### config.mk
export PLATFORM = ihp-sg13g2
export DESIGN_NAME = s_xdiv_pe
export DESIGN_NICKNAME = d
export VERILOG_FILES = /design/src/rtl/s_xdiv_pe.sv
export SDC_FILE = /design/constraint.sdc
export NUM_CORES = 1
export LEC_CHECK = 0
export ABC_AREA = 0
export BUFFER_PORTS_ARGS = -buffer_cell sg13g2_buf_2
export CELL_PAD_IN_SITES_DETAIL_PLACEMENT = 0
export CELL_PAD_IN_SITES_GLOBAL_PLACEMENT = 1
export CORE_MARGIN = 25
export CORE_UTILIZATION = 48
export DETAILED_ROUTE_END_ITERATION = 8
export PLACE_DENSITY_LB_ADDON = 0.1
export SYNTH_ARGS = -nofsm -noshare
export SYNTH_HDL_FRONTEND = slang
export SYNTH_SLANG_ARGS = --single-unit
### constraint.sdc
create_clock -name clk_i -period 3.9 [get_ports clk_i]
set_input_delay 0.585 -clock clk_i [delete_from_list [all_inputs] [get_ports clk_i]]
set_output_delay 0.585 -clock clk_i [all_outputs]
set_load 0.02 [all_outputs]
### src/rtl/s_xdiv_pe.sv
// s_xdiv_pe: streaming divider PE that picks two operands from neighbour streams,
// runs a one-bit-per-cycle restoring divider and feeds a programmable-length delay line.
module s_xdiv_pe #(
  parameter int N_BITS      = 32,
  parameter int N_SRC       = 4,
  parameter int DELAY_DEPTH = 4,
  localparam int SEL_W      = (N_SRC > 1) ? $clog2(N_SRC) : 1,
  localparam int LEN_W      = $clog2(DELAY_DEPTH) + 1,
  localparam int CNT_W      = $clog2(N_BITS)
) (
  input  logic                    clk_i,
  input  logic                    rst_i,
  input  logic [2:0]              op_i,
  input  logic [SEL_W-1:0]        sel_a_i,
  input  logic [SEL_W-1:0]        sel_b_i,
  input  logic [1:0]              delay_sel_i,
  input  logic [LEN_W-1:0]        delay_len_i,
  input  logic [N_SRC*N_BITS-1:0] src_i,
  input  logic [N_SRC-1:0]        src_valid_i,
  input  logic                    pea_ready_i,
  output logic                    ready_o,
  output logic                    valid_o,
  output logic [N_BITS-1:0]       pe_res_o,
  output logic [N_BITS-1:0]       rem_q_o,
  output logic [N_BITS-1:0]       delay_op_o,
  output logic                    delay_op_valid_o
);

  localparam logic [2:0] OP_DIV  = 3'd1;
  localparam logic [2:0] OP_REM  = 3'd2;
  localparam logic [2:0] OP_DIVU = 3'd3;
  localparam logic [2:0] OP_REMU = 3'd4;

  typedef enum logic [1:0] {
    S_IDLE = 2'd0,
    S_CALC = 2'd1,
    S_DONE = 2'd2
  } state_t;

  state_t             r_state;
  state_t             w_state_nxt;

  logic [N_BITS-1:0]  w_src [N_SRC];
  logic [N_BITS-1:0]  w_op_a;
  logic [N_BITS-1:0]  w_op_b;
  logic               w_ops_valid;
  logic               w_op_legal;
  logic               w_is_signed;
  logic               w_is_rem;
  logic               w_div_zero;
  logic               w_accept;
  logic               w_step;
  logic               w_last;

  logic               r_is_rem;
  logic               r_neg_q;
  logic               r_neg_r;
  logic [N_BITS-1:0]  r_quot;
  logic [N_BITS-1:0]  r_rem;
  logic [N_BITS-1:0]  r_div;
  logic [CNT_W-1:0]   r_count;
  logic [N_BITS-1:0]  r_res;
  logic [N_BITS-1:0]  r_rq;
  logic               r_valid;

  logic [N_BITS:0]    w_shift;
  logic [N_BITS:0]    w_trial;
  logic               w_borrow;
  logic [N_BITS-1:0]  w_rem_nxt;
  logic [N_BITS-1:0]  w_quot_nxt;
  logic [N_BITS-1:0]  w_q_fix;
  logic [N_BITS-1:0]  w_r_fix;

  logic [N_BITS-1:0]  r_dly_data [DELAY_DEPTH];
  logic               r_dly_vld  [DELAY_DEPTH];
  logic [N_BITS-1:0]  w_dly_in;
  logic               w_dly_in_vld;
  logic [LEN_W-1:0]   w_tap;
  logic [N_BITS-1:0]  w_tap_data;
  logic               w_tap_vld;

  function automatic logic [N_BITS-1:0] f_neg(input logic [N_BITS-1:0] v);
    f_neg = ~v + N_BITS'(1);
  endfunction

  function automatic logic [N_BITS-1:0] f_mag(input logic [N_BITS-1:0] v, input logic is_signed);
    f_mag = (is_signed && v[N_BITS-1]) ? f_neg(v) : v;
  endfunction

  // Unpack the flat neighbour bus into one word per source.
  always_comb begin
    for (int k = 0; k < N_SRC; k++) begin
      w_src[k] = src_i[k*N_BITS +: N_BITS];
    end
  end

  // Operand selection and divisor-zero detection.
  always_comb begin
    w_op_a      = w_src[sel_a_i];
    w_op_b      = w_src[sel_b_i];
    w_ops_valid = src_valid_i[sel_a_i] & src_valid_i[sel_b_i];
    w_div_zero  = (w_op_b == '0);
  end

  // Opcode decode; anything outside 1..4 is treated as NOP.
  always_comb begin
    w_op_legal  = 1'b0;
    w_is_signed = 1'b0;
    w_is_rem    = 1'b0;
    case (op_i)
      OP_DIV:  begin w_op_legal = 1'b1; w_is_signed = 1'b1; w_is_rem = 1'b0; end
      OP_REM:  begin w_op_legal = 1'b1; w_is_signed = 1'b1; w_is_rem = 1'b1; end
      OP_DIVU: begin w_op_legal = 1'b1; w_is_signed = 1'b0; w_is_rem = 1'b0; end
      OP_REMU: begin w_op_legal = 1'b1; w_is_signed = 1'b0; w_is_rem = 1'b1; end
      default: begin w_op_legal = 1'b0; w_is_signed = 1'b0; w_is_rem = 1'b0; end
    endcase
  end

  // FSM state register.
  always_ff @(posedge clk_i) begin
    if (rst_i) begin
      r_state <= S_IDLE;
    end else begin
      r_state <= w_state_nxt;
    end
  end

  // FSM next state; a NOP/illegal opcode overrides everything and returns to IDLE.
  always_comb begin
    w_state_nxt = r_state;
    if (!w_op_legal) begin
      w_state_nxt = S_IDLE;
    end else begin
      case (r_state)
        S_IDLE: begin
          if (w_accept) begin
            w_state_nxt = w_div_zero ? S_DONE : S_CALC;
          end else begin
            w_state_nxt = S_IDLE;
          end
        end
        S_CALC: begin
          if (w_last) begin
            w_state_nxt = S_DONE;
          end else begin
            w_state_nxt = S_CALC;
          end
        end
        S_DONE: begin
          if (pea_ready_i) begin
            w_state_nxt = S_IDLE;
          end else begin
            w_state_nxt = S_DONE;
          end
        end
        default: w_state_nxt = S_IDLE;
      endcase
    end
  end

  // FSM outputs and datapath strobes.
  always_comb begin
    ready_o  = (r_state == S_IDLE);
    w_accept = 1'b0;
    w_step   = 1'b0;
    case (r_state)
      S_IDLE:  begin w_accept = w_op_legal & w_ops_valid; w_step = 1'b0; end
      S_CALC:  begin w_accept = 1'b0; w_step = w_op_legal; end
      S_DONE:  begin w_accept = 1'b0; w_step = 1'b0; end
      default: begin w_accept = 1'b0; w_step = 1'b0; end
    endcase
    w_last = w_step & (r_count == CNT_W'(N_BITS - 1));
  end

  // One restoring step: r_quot shifts the dividend out at the top while quotient bits enter below.
  always_comb begin
    w_shift    = {r_rem, r_quot[N_BITS-1]};
    w_trial    = w_shift - {1'b0, r_div};
    w_borrow   = w_trial[N_BITS];
    w_rem_nxt  = w_borrow ? w_shift[N_BITS-1:0] : w_trial[N_BITS-1:0];
    w_quot_nxt = {r_quot[N_BITS-2:0], ~w_borrow};
    w_q_fix    = r_neg_q ? f_neg(w_quot_nxt) : w_quot_nxt;
    w_r_fix    = r_neg_r ? f_neg(w_rem_nxt) : w_rem_nxt;
  end

  // Divider datapath and registered results.
  always_ff @(posedge clk_i) begin
    if (rst_i) begin
      r_is_rem <= 1'b0;
      r_neg_q  <= 1'b0;
      r_neg_r  <= 1'b0;
      r_quot   <= '0;
      r_rem    <= '0;
      r_div    <= '0;
      r_count  <= '0;
      r_res    <= '0;
      r_rq     <= '0;
      r_valid  <= 1'b0;
    end else if (!w_op_legal) begin
      r_res   <= '0;
      r_rq    <= '0;
      r_valid <= 1'b0;
    end else begin
      r_valid <= (w_state_nxt == S_DONE);
      if (w_accept) begin
        r_is_rem <= w_is_rem;
        r_neg_q  <= w_is_signed & (w_op_a[N_BITS-1] ^ w_op_b[N_BITS-1]);
        r_neg_r  <= w_is_signed & w_op_a[N_BITS-1];
        r_quot   <= f_mag(w_op_a, w_is_signed);
        r_div    <= f_mag(w_op_b, w_is_signed);
        r_rem    <= '0;
        r_count  <= '0;
        if (w_div_zero) begin
          r_res <= w_is_rem ? w_op_a : '1;
          r_rq  <= w_is_rem ? '1 : w_op_a;
        end
      end else if (w_step) begin
        r_rem   <= w_rem_nxt;
        r_quot  <= w_quot_nxt;
        r_count <= r_count + CNT_W'(1);
        if (w_last) begin
          r_res <= r_is_rem ? w_r_fix : w_q_fix;
          r_rq  <= r_is_rem ? w_q_fix : w_r_fix;
        end
      end
    end
  end

  assign valid_o  = r_valid;
  assign pe_res_o = r_res;
  assign rem_q_o  = r_rq;

  // Delay-line input source select.
  always_comb begin
    w_dly_in     = '0;
    w_dly_in_vld = 1'b0;
    case (delay_sel_i)
      2'd0:    begin w_dly_in = w_op_a;   w_dly_in_vld = src_valid_i[sel_a_i]; end
      2'd1:    begin w_dly_in = w_op_b;   w_dly_in_vld = src_valid_i[sel_b_i]; end
      2'd2:    begin w_dly_in = r_rq;     w_dly_in_vld = r_valid; end
      2'd3:    begin w_dly_in = w_src[0]; w_dly_in_vld = src_valid_i[0]; end
      default: begin w_dly_in = '0;       w_dly_in_vld = 1'b0; end
    endcase
  end

  // Delay line advances only with the array-wide ready.
  always_ff @(posedge clk_i) begin
    if (rst_i) begin
      for (int k = 0; k < DELAY_DEPTH; k++) begin
        r_dly_data[k] <= '0;
        r_dly_vld[k]  <= 1'b0;
      end
    end else if (pea_ready_i) begin
      r_dly_data[0] <= w_dly_in;
      r_dly_vld[0]  <= w_dly_in_vld;
      for (int k = 1; k < DELAY_DEPTH; k++) begin
        r_dly_data[k] <= r_dly_data[k-1];
        r_dly_vld[k]  <= r_dly_vld[k-1];
      end
    end
  end

  // Tap index: length 0 acts as 1, lengths past the end clamp to the last stage.
  always_comb begin
    w_tap = '0;
    if (delay_len_i == '0) begin
      w_tap = '0;
    end else if (delay_len_i > LEN_W'(DELAY_DEPTH)) begin
      w_tap = LEN_W'(DELAY_DEPTH - 1);
    end else begin
      w_tap = delay_len_i - LEN_W'(1);
    end
  end

  // Tap mux over the stage registers; retaps without flushing.
  always_comb begin
    w_tap_data = r_dly_data[0];
    w_tap_vld  = r_dly_vld[0];
    for (int k = 0; k < DELAY_DEPTH; k++) begin
      w_tap_data = (w_tap == LEN_W'(k)) ? r_dly_data[k] : w_tap_data;
      w_tap_vld  = (w_tap == LEN_W'(k)) ? r_dly_vld[k]  : w_tap_vld;
    end
  end

  assign delay_op_o       = w_tap_data;
  assign delay_op_valid_o = w_tap_vld;

endmodule

==> impl_metrics.csv, run 1 <==
group,metric,value,unit
global_routing,overflow,0,
timing,finalSetupViolCount,0,
timing,fanout_violations,0,
global_routing,grt_start_max_net_pins,9,
setup_path,cp_data_required_time,4.05,ns
yosys,syn_avg_cell_area,14.0,sq um
setup_path,critPathLaunch,"r_div[26]$_SDFFE_PP0P_",
floorplanning,io_pins,246,
setup_path,crit_path_cell_trace,"xnor2_1 > nand4_1 > nor2_1 > nand4_1 > nand4_1 > a221oi_1 > xor2_1 > buf_2 > buf_1 > nor2_1 > and4_1 > or3_1 > and4_1 > buf_1 > a21oi_1 > mux2_1 > o21ai_1",
floorplanning,die_w,356,um
clock_network,cts.sinks,303,
placed_design,place.gp.congestion,0.626,
layout,multi_input_area,26100,sq um
pwr,vdd_ir_drop_max,5.40,mV
timing,hold_viol,0,
placed_design,io_buffers,245,
timing,rsz0062_at_grt,"false",
clock_network,cts_made_buffers,47,
drt,wl,124000,um
yosys,yosysTopAreaCell,"dfrbpq_1",
placed_design,dp_hpwl,103000,um
timing,finClkSkew,0.00941,ns
global_routing,grt_pass1_vias,24100,
drt,drt_pass1_iterations,5,
setup_path,crit_arrival,3.65,ns
yosys,synth_area_leaders,"dfrbpq_1 (33%), mux4_1 (8.4%), nand2_1 (7.8%), o21ai_1 (6.0%), a21oi_1 (5.9%)",
run,drv_cap,0,
floorplanning,dieArea,127000,sq um
layout,instances_no_fill,3750,
pwr,cellPowerDensity,181,nW/um^2
drt,drc,0,
outcome,status,"finished, final reports clean",
yosys,ys.flop_type,"dfrbpq_1",
setup_path,crit_path_frequent_cell,"nand4_1",
floorplanning,tap-cell-count,0,
clock_network,clk_pin_slew,0.03,ns
clock_network,clockBufferDepth,3,
setup_path,path_buf_inv,3,
layout,antennaDiodeCount,0,
setup_path,end_kind,"flip-flop",
timing,tightest_slew,0.557,ns
clock_network,cts.htree.levels,3,
yosys,synth_xor_xnor_area_share,6.13,%
yosys,yosysMostFrequentCell,"nand2_1",
clock_network,ctsResizeCount,0,
pwr,leakage,2840,nW
global_routing,grt_first_pass_wirelength,183000,um
setup_path,reg2reg_from,"r_div[26]$_SDFFE_PP0P_",
clock_network,clock_latency,0.28,ns
timing,slew_viol_final,0,
yosys,synth_comb_area_leader,"simple AND/OR/NAND/NOR gates",
layout,fillers,5353,
floorplanning,die_h,356,um
setup_path,critical_path.max_stage_delay,0.32,ns
yosys,post-synth-top-area-fraction,33.0,%
setup_path,endpoint,"rem_q_o[24]$_SDFFE_PP0P_",
setup_path,slowest_stage,"dfrbpq_1",
floorplanning,rows,80,
hold_path,hold_class,"reg -> reg",
timing,period_minus_slack,3.50,ns
yosys,yosys-top-cells-count,"nand2_1 (482), dfrbpq_1 (303), o21ai_1 (298)",
setup_path,reg2reg_to,"rem_q_o[24]$_SDFFE_PP0P_",
setup_path,path_delay_family,"simple AND/OR/NAND/NOR gates",
yosys,ys_seq_area_share,33.0,%
hold_path,min_from,"pe_res_o[5]$_SDFFE_PP0P_",
yosys,syn_inst,3227,
setup_path,start_kind,"flip-flop",
yosys,syn_area,45000,sq um
placed_design,post-place-cells,3698,
layout,area_growth,12.2,%
yosys,synthSimpleGateAreaFrac,27.3,%
timing,setup_tns,0,ns
yosys,ys_ff_latch,303,
timing,period_share,89.8,%
drt,post_drt_wl_per_cell,33.1,um
drt,vias,24400,
drt,antenna_left,0,
setup_path,r2r_slack,0.40,ns
setup_path,reg2reg_depth,17,
yosys,yosys_warnings,1,
floorplanning,initial_core_util,48.7,%
drt,drt_iter0_drc,1460,
drt,viasPerCell,6.51,
layout,layout.nets,3896,
global_routing,grt_antenna_before_repair,0,
clock_network,cts_tree,"done",
yosys,synth_cell_types,38,
global_routing,grt_usage,12.5,%
setup_path,path_class,"reg -> reg",
timing,slew_headroom,77.8,%
setup_path,crit_cells,17,
layout,final_core_util,54.6,%
layout,drive_gt1_share,8.91,%
clock_network,ctsHoldBuffers,0,
yosys,synth_compound_area_share,15.2,%
timing,max_freq,0.286,GHz
layout,ff_latch_area,14800,sq um
yosys,synthMuxAreaShare,9.43,%
setup_path,path_max_fanout,8,
floorplanning,core_area,92500,sq um
clock_network,cts_root_buffer,"buf_16",
-- metal layers --
metal	GRT usage [%]	vias up	routed length [um]
Metal5	0.0590	-	492
Metal4	0.468	22	5560
Metal3	22.2	814	61500
Metal2	27.5	11400	56700
Metal1	-	12100	-
-- state kept, by name, indices dropped and copies added, names as in the netlist, 2 cells and up --
name	flops
r_state	2
r_quot	32
r_dly_data	128
rem_q_o	32
r_div	32
r_rem	32
pe_res_o	32
r_count	5
r_dly_vld	4
-- where the power goes --
part | internal [mW] | switching, mW | total (mW)
Combinational | 0.718 | 1.19 | 1.90
Clock | 1.83 | 1.01 | 2.84
Sequential | 4.32 | 0.0782 | 4.40
Total | 6.87 | 2.27 | 9.15
-- through the flow --
step	setup WS (ns)	cell area [sq um]	hold WS, ns	total power [mW]
after CTS	0.225	50500	0.292	9.12
final	0.400	50500	0.289	9.15
after global routing	0.122	50500	0.312	9.44
after global placement	0.312	48300	0.284	6.27
after floorplan	0.924	47200	0.278	5.90
after detailed placement	0.249	48300	0.285	6.29
-- placed cells by master (no fill, tap or decap), types with 59 or more instances in the layout --
cell / n
a21oi_1: 295
and2_1: 59
buf_1: 334
buf_2: 254
dfrbpq_1: 303
mux4_1: 99
nand2_1: 482
nand2b_1: 102
nand3_1: 137
nor2_1: 232
nor2b_1: 86
nor3_1: 97
o21ai_1: 298
tiehi: 303
xnor2_1: 121
xor2_1: 69
-- worst min path at each step --
stage,end,cells after the start
4_1_cts,pe_res_o[5]$_SDFFE_PP0P_,2
5_1_grt,r_dly_data[3][3]$_SDFFCE_PN0P_,2
3_5_place_dp,pe_res_o[5]$_SDFFE_PP0P_,2
2_1_floorplan,r_dly_data[3][0]$_SDFFCE_PN0P_,2
3_3_place_gp,r_dly_data[3][20]$_SDFFCE_PN0P_,2
6_report,pe_res_o[5]$_SDFFE_PP0P_,2
-- area by class of cell --
class                           count  share of cell area [%]
Inverter                           57                   0.614
Multi-Input combinational cell   2446                    51.7
Sequential cell                   303                    29.4
Clock buffer                       49                    4.40
Clock inverter                      1                  0.0108
Timing Repair Buffer              591                    9.48
Tie cell                          303                    4.35
-- cells by family after synthesis --
logic type,after synthesis
multiplexers,125
AO/OA/AOI/OAI,712
AND/OR/NAND/NOR,1419
buffers and inverters,477
flip-flops,303
other,1
XOR/XNOR,190
-- repair_timing --
item	CTS	global route
endpoints found under the setup margin	0	8
endpoints found under the hold margin	0	0
setup buffers	0	2
-- worst min-delay path, cell delays in order (launching register included) --
cell and delay, ns:
dfrbpq_1 0.18, nand3_1 0.04, o21ai_1 0.04
Note: power is estimated with default switching activity, not from simulation.
==> run 2, diff against run 1 <==
clock period = 3.35 ns   (was 3.9 ns; I/O delays follow)
==> impl_metrics.csv, run 2 (synthesis gave the netlist of run 1 again) <==
group,metric,value,unit
layout,ff_latch_area,14800,sq um
drt,drt_iter0_drc,1731,
placed_design,io_buffers,245,
clock_network,cts.htree.levels,3,
layout,largest_reg_flops,128,
pwr,vdd_ir_drop_max,11.0,mV
setup_path,path_max_fanout,8,
floorplanning,initial_core_util,48.7,%
drt,antenna_left,0,
timing,fanout_violations,0,
drt,drc,0,
global_routing,grt_usage,12.7,%
global_routing,grt_pass1_vias,24700,
clock_network,clockBufferDepth,3,
timing,period_share,94.6,%
setup_path,crit_arrival,3.34,ns
pwr,finalPower,10.8,mW
timing,rsz0062_at_grt,"false",
layout,multi_input_area,26200,sq um
setup_path,end_kind,"flip-flop",
clock_network,ctsHoldBuffers,0,
floorplanning,tap-cell-count,0,
layout,drive_gt1_share,9.59,%
clock_network,cts.sinks,303,
timing,finClkSkew,0.00843,ns
layout,stdcell_area,51400,sq um
global_routing,overflow,0,
timing,fin_ws,0.180,ns
layout,final_cell_mix,"nand2_1 (482), buf_1 (399), tiehi (303), dfrbpq_1 (302), o21ai_1 (298)",
timing,slew_viol_final,0,
drt,viasPerCell,6.47,
global_routing,grt_first_pass_wirelength,186000,um
placed_design,dp_worst_setup_slack,0.0774,ns
drt,post_drt_wl_per_cell,33.0,um
placed_design,place.gp.congestion,0.610,
timing,setup_tns,0,ns
floorplanning,core_area,92500,sq um
layout,area_growth,14.2,%
drt,vias,24900,
pwr,leakage,2790,nW
timing,max_freq,0.315,GHz
placed_design,dp_hpwl,106000,um
layout,layout.nets,3992,
clock_network,cts_root_buffer,"buf_16",
clock_network,cts_tree,"done",
drt,drt_pass1_iterations,5,
timing,tightest_slew,0.693,ns
floorplanning,rows,80,
timing,period_minus_slack,3.17,ns
timing,hold_viol,0,
layout,final_core_util,55.6,%
clock_network,cts_made_buffers,47,
global_routing,grt_antenna_before_repair,0,
setup_path,start_kind,"flip-flop",
layout,antennaDiodeCount,0,
outcome,status,"finished, final reports clean",
layout,top_register,"r_dly_data",
setup_path,path_class,"reg -> reg",
floorplanning,dieArea,127000,sq um
run,drv_cap,0,
global_routing,grt_start_max_net_pins,9,
placed_design,placed_area,49100,sq um
pwr,cellPowerDensity,210,nW/um^2
hold_path,hold_class,"reg -> reg",
layout,final_common_cell,"nand2_1",
layout,fillers,5378,
drt,wl,127000,um
setup_path,cp_data_required_time,3.52,ns
clock_network,clock_latency,0.28,ns
timing,slew_headroom,72.4,%
clock_network,clk_pin_slew,0.03,ns
timing,finalSetupViolCount,0,
floorplanning,io_pins,246,
floorplanning,die_h,356,um
floorplanning,die_w,356,um
run 2: area by class of cell:
cell class                      count  area share [%]
Tie cell                          303            4.28
Multi-Input combinational cell   2446            50.9
Clock buffer                       49            4.32
Clock inverter                      1          0.0106
Sequential cell                   303            28.9
Inverter                           57           0.604
Timing Repair Buffer              687            11.0
run 2: layer usage:
metal | global-route usage [%] | vias to the layer above | wire (um)
Metal1 | - | 12300 | -
Metal2 | 28.6 | 11700 | 58100
Metal3 | 22.5 | 882 | 62400
Metal4 | 0.349 | 24 | 6130
Metal5 | 0 | - | 259
run 2: power by group:
part           total, mW  switching (mW)  internal, mW
Clock               3.31            1.18          2.13
Sequential          5.11          0.0775          5.03
Combinational       2.38            1.43         0.947
Total               10.8            2.69          8.11
run 2: critical path, stage by stage (launching register included):
cell	delay, ns
dfrbpq_1	0.27
nor2b_1	0.26
a221oi_1	0.08
buf_2	0.12
nand4_1	0.08
nand4_1	0.24
a221oi_1	0.19
buf_1	0.12
xor2_1	0.18
buf_8	0.13
buf_4	0.12
and4_1	0.24
nand4_1	0.34
and4_1	0.20
nor4_1	0.20
and4_1	0.20
or3_1	0.07
run 2: final timing paths:
kind | from | to | slack (ns) | cells after the start
worst max register to register | r_div[13]$_SDFFE_PP0P_ | pe_res_o[31]$_SDFFE_PP0P_ | 0.18 | 16
worst min register to register | r_dly_data[3][19]$_SDFFCE_PN0P_ | r_dly_data[3][19]$_SDFFCE_PN0P_ | 0.29 | 2
worst min-delay path | r_dly_data[3][19]$_SDFFCE_PN0P_ | r_dly_data[3][19]$_SDFFCE_PN0P_ | 0.29 | 2
worst max-delay path | r_div[13]$_SDFFE_PP0P_ | pe_res_o[31]$_SDFFE_PP0P_ | 0.18 | 16
run 2: timing repair:
action                     4_1_cts  5_1_grt
setup endpoints to repair        0       40
setup buffers                    0        8
resized for setup                0        5
run 2: stage by stage:
stage	instances	hold slack, ns
after floorplan	3529	0.278
after CTS	3838	0.296
after detailed placement	3788	0.289
after global routing	3846	0.304
final	3846	0.292
after global placement	3788	0.285
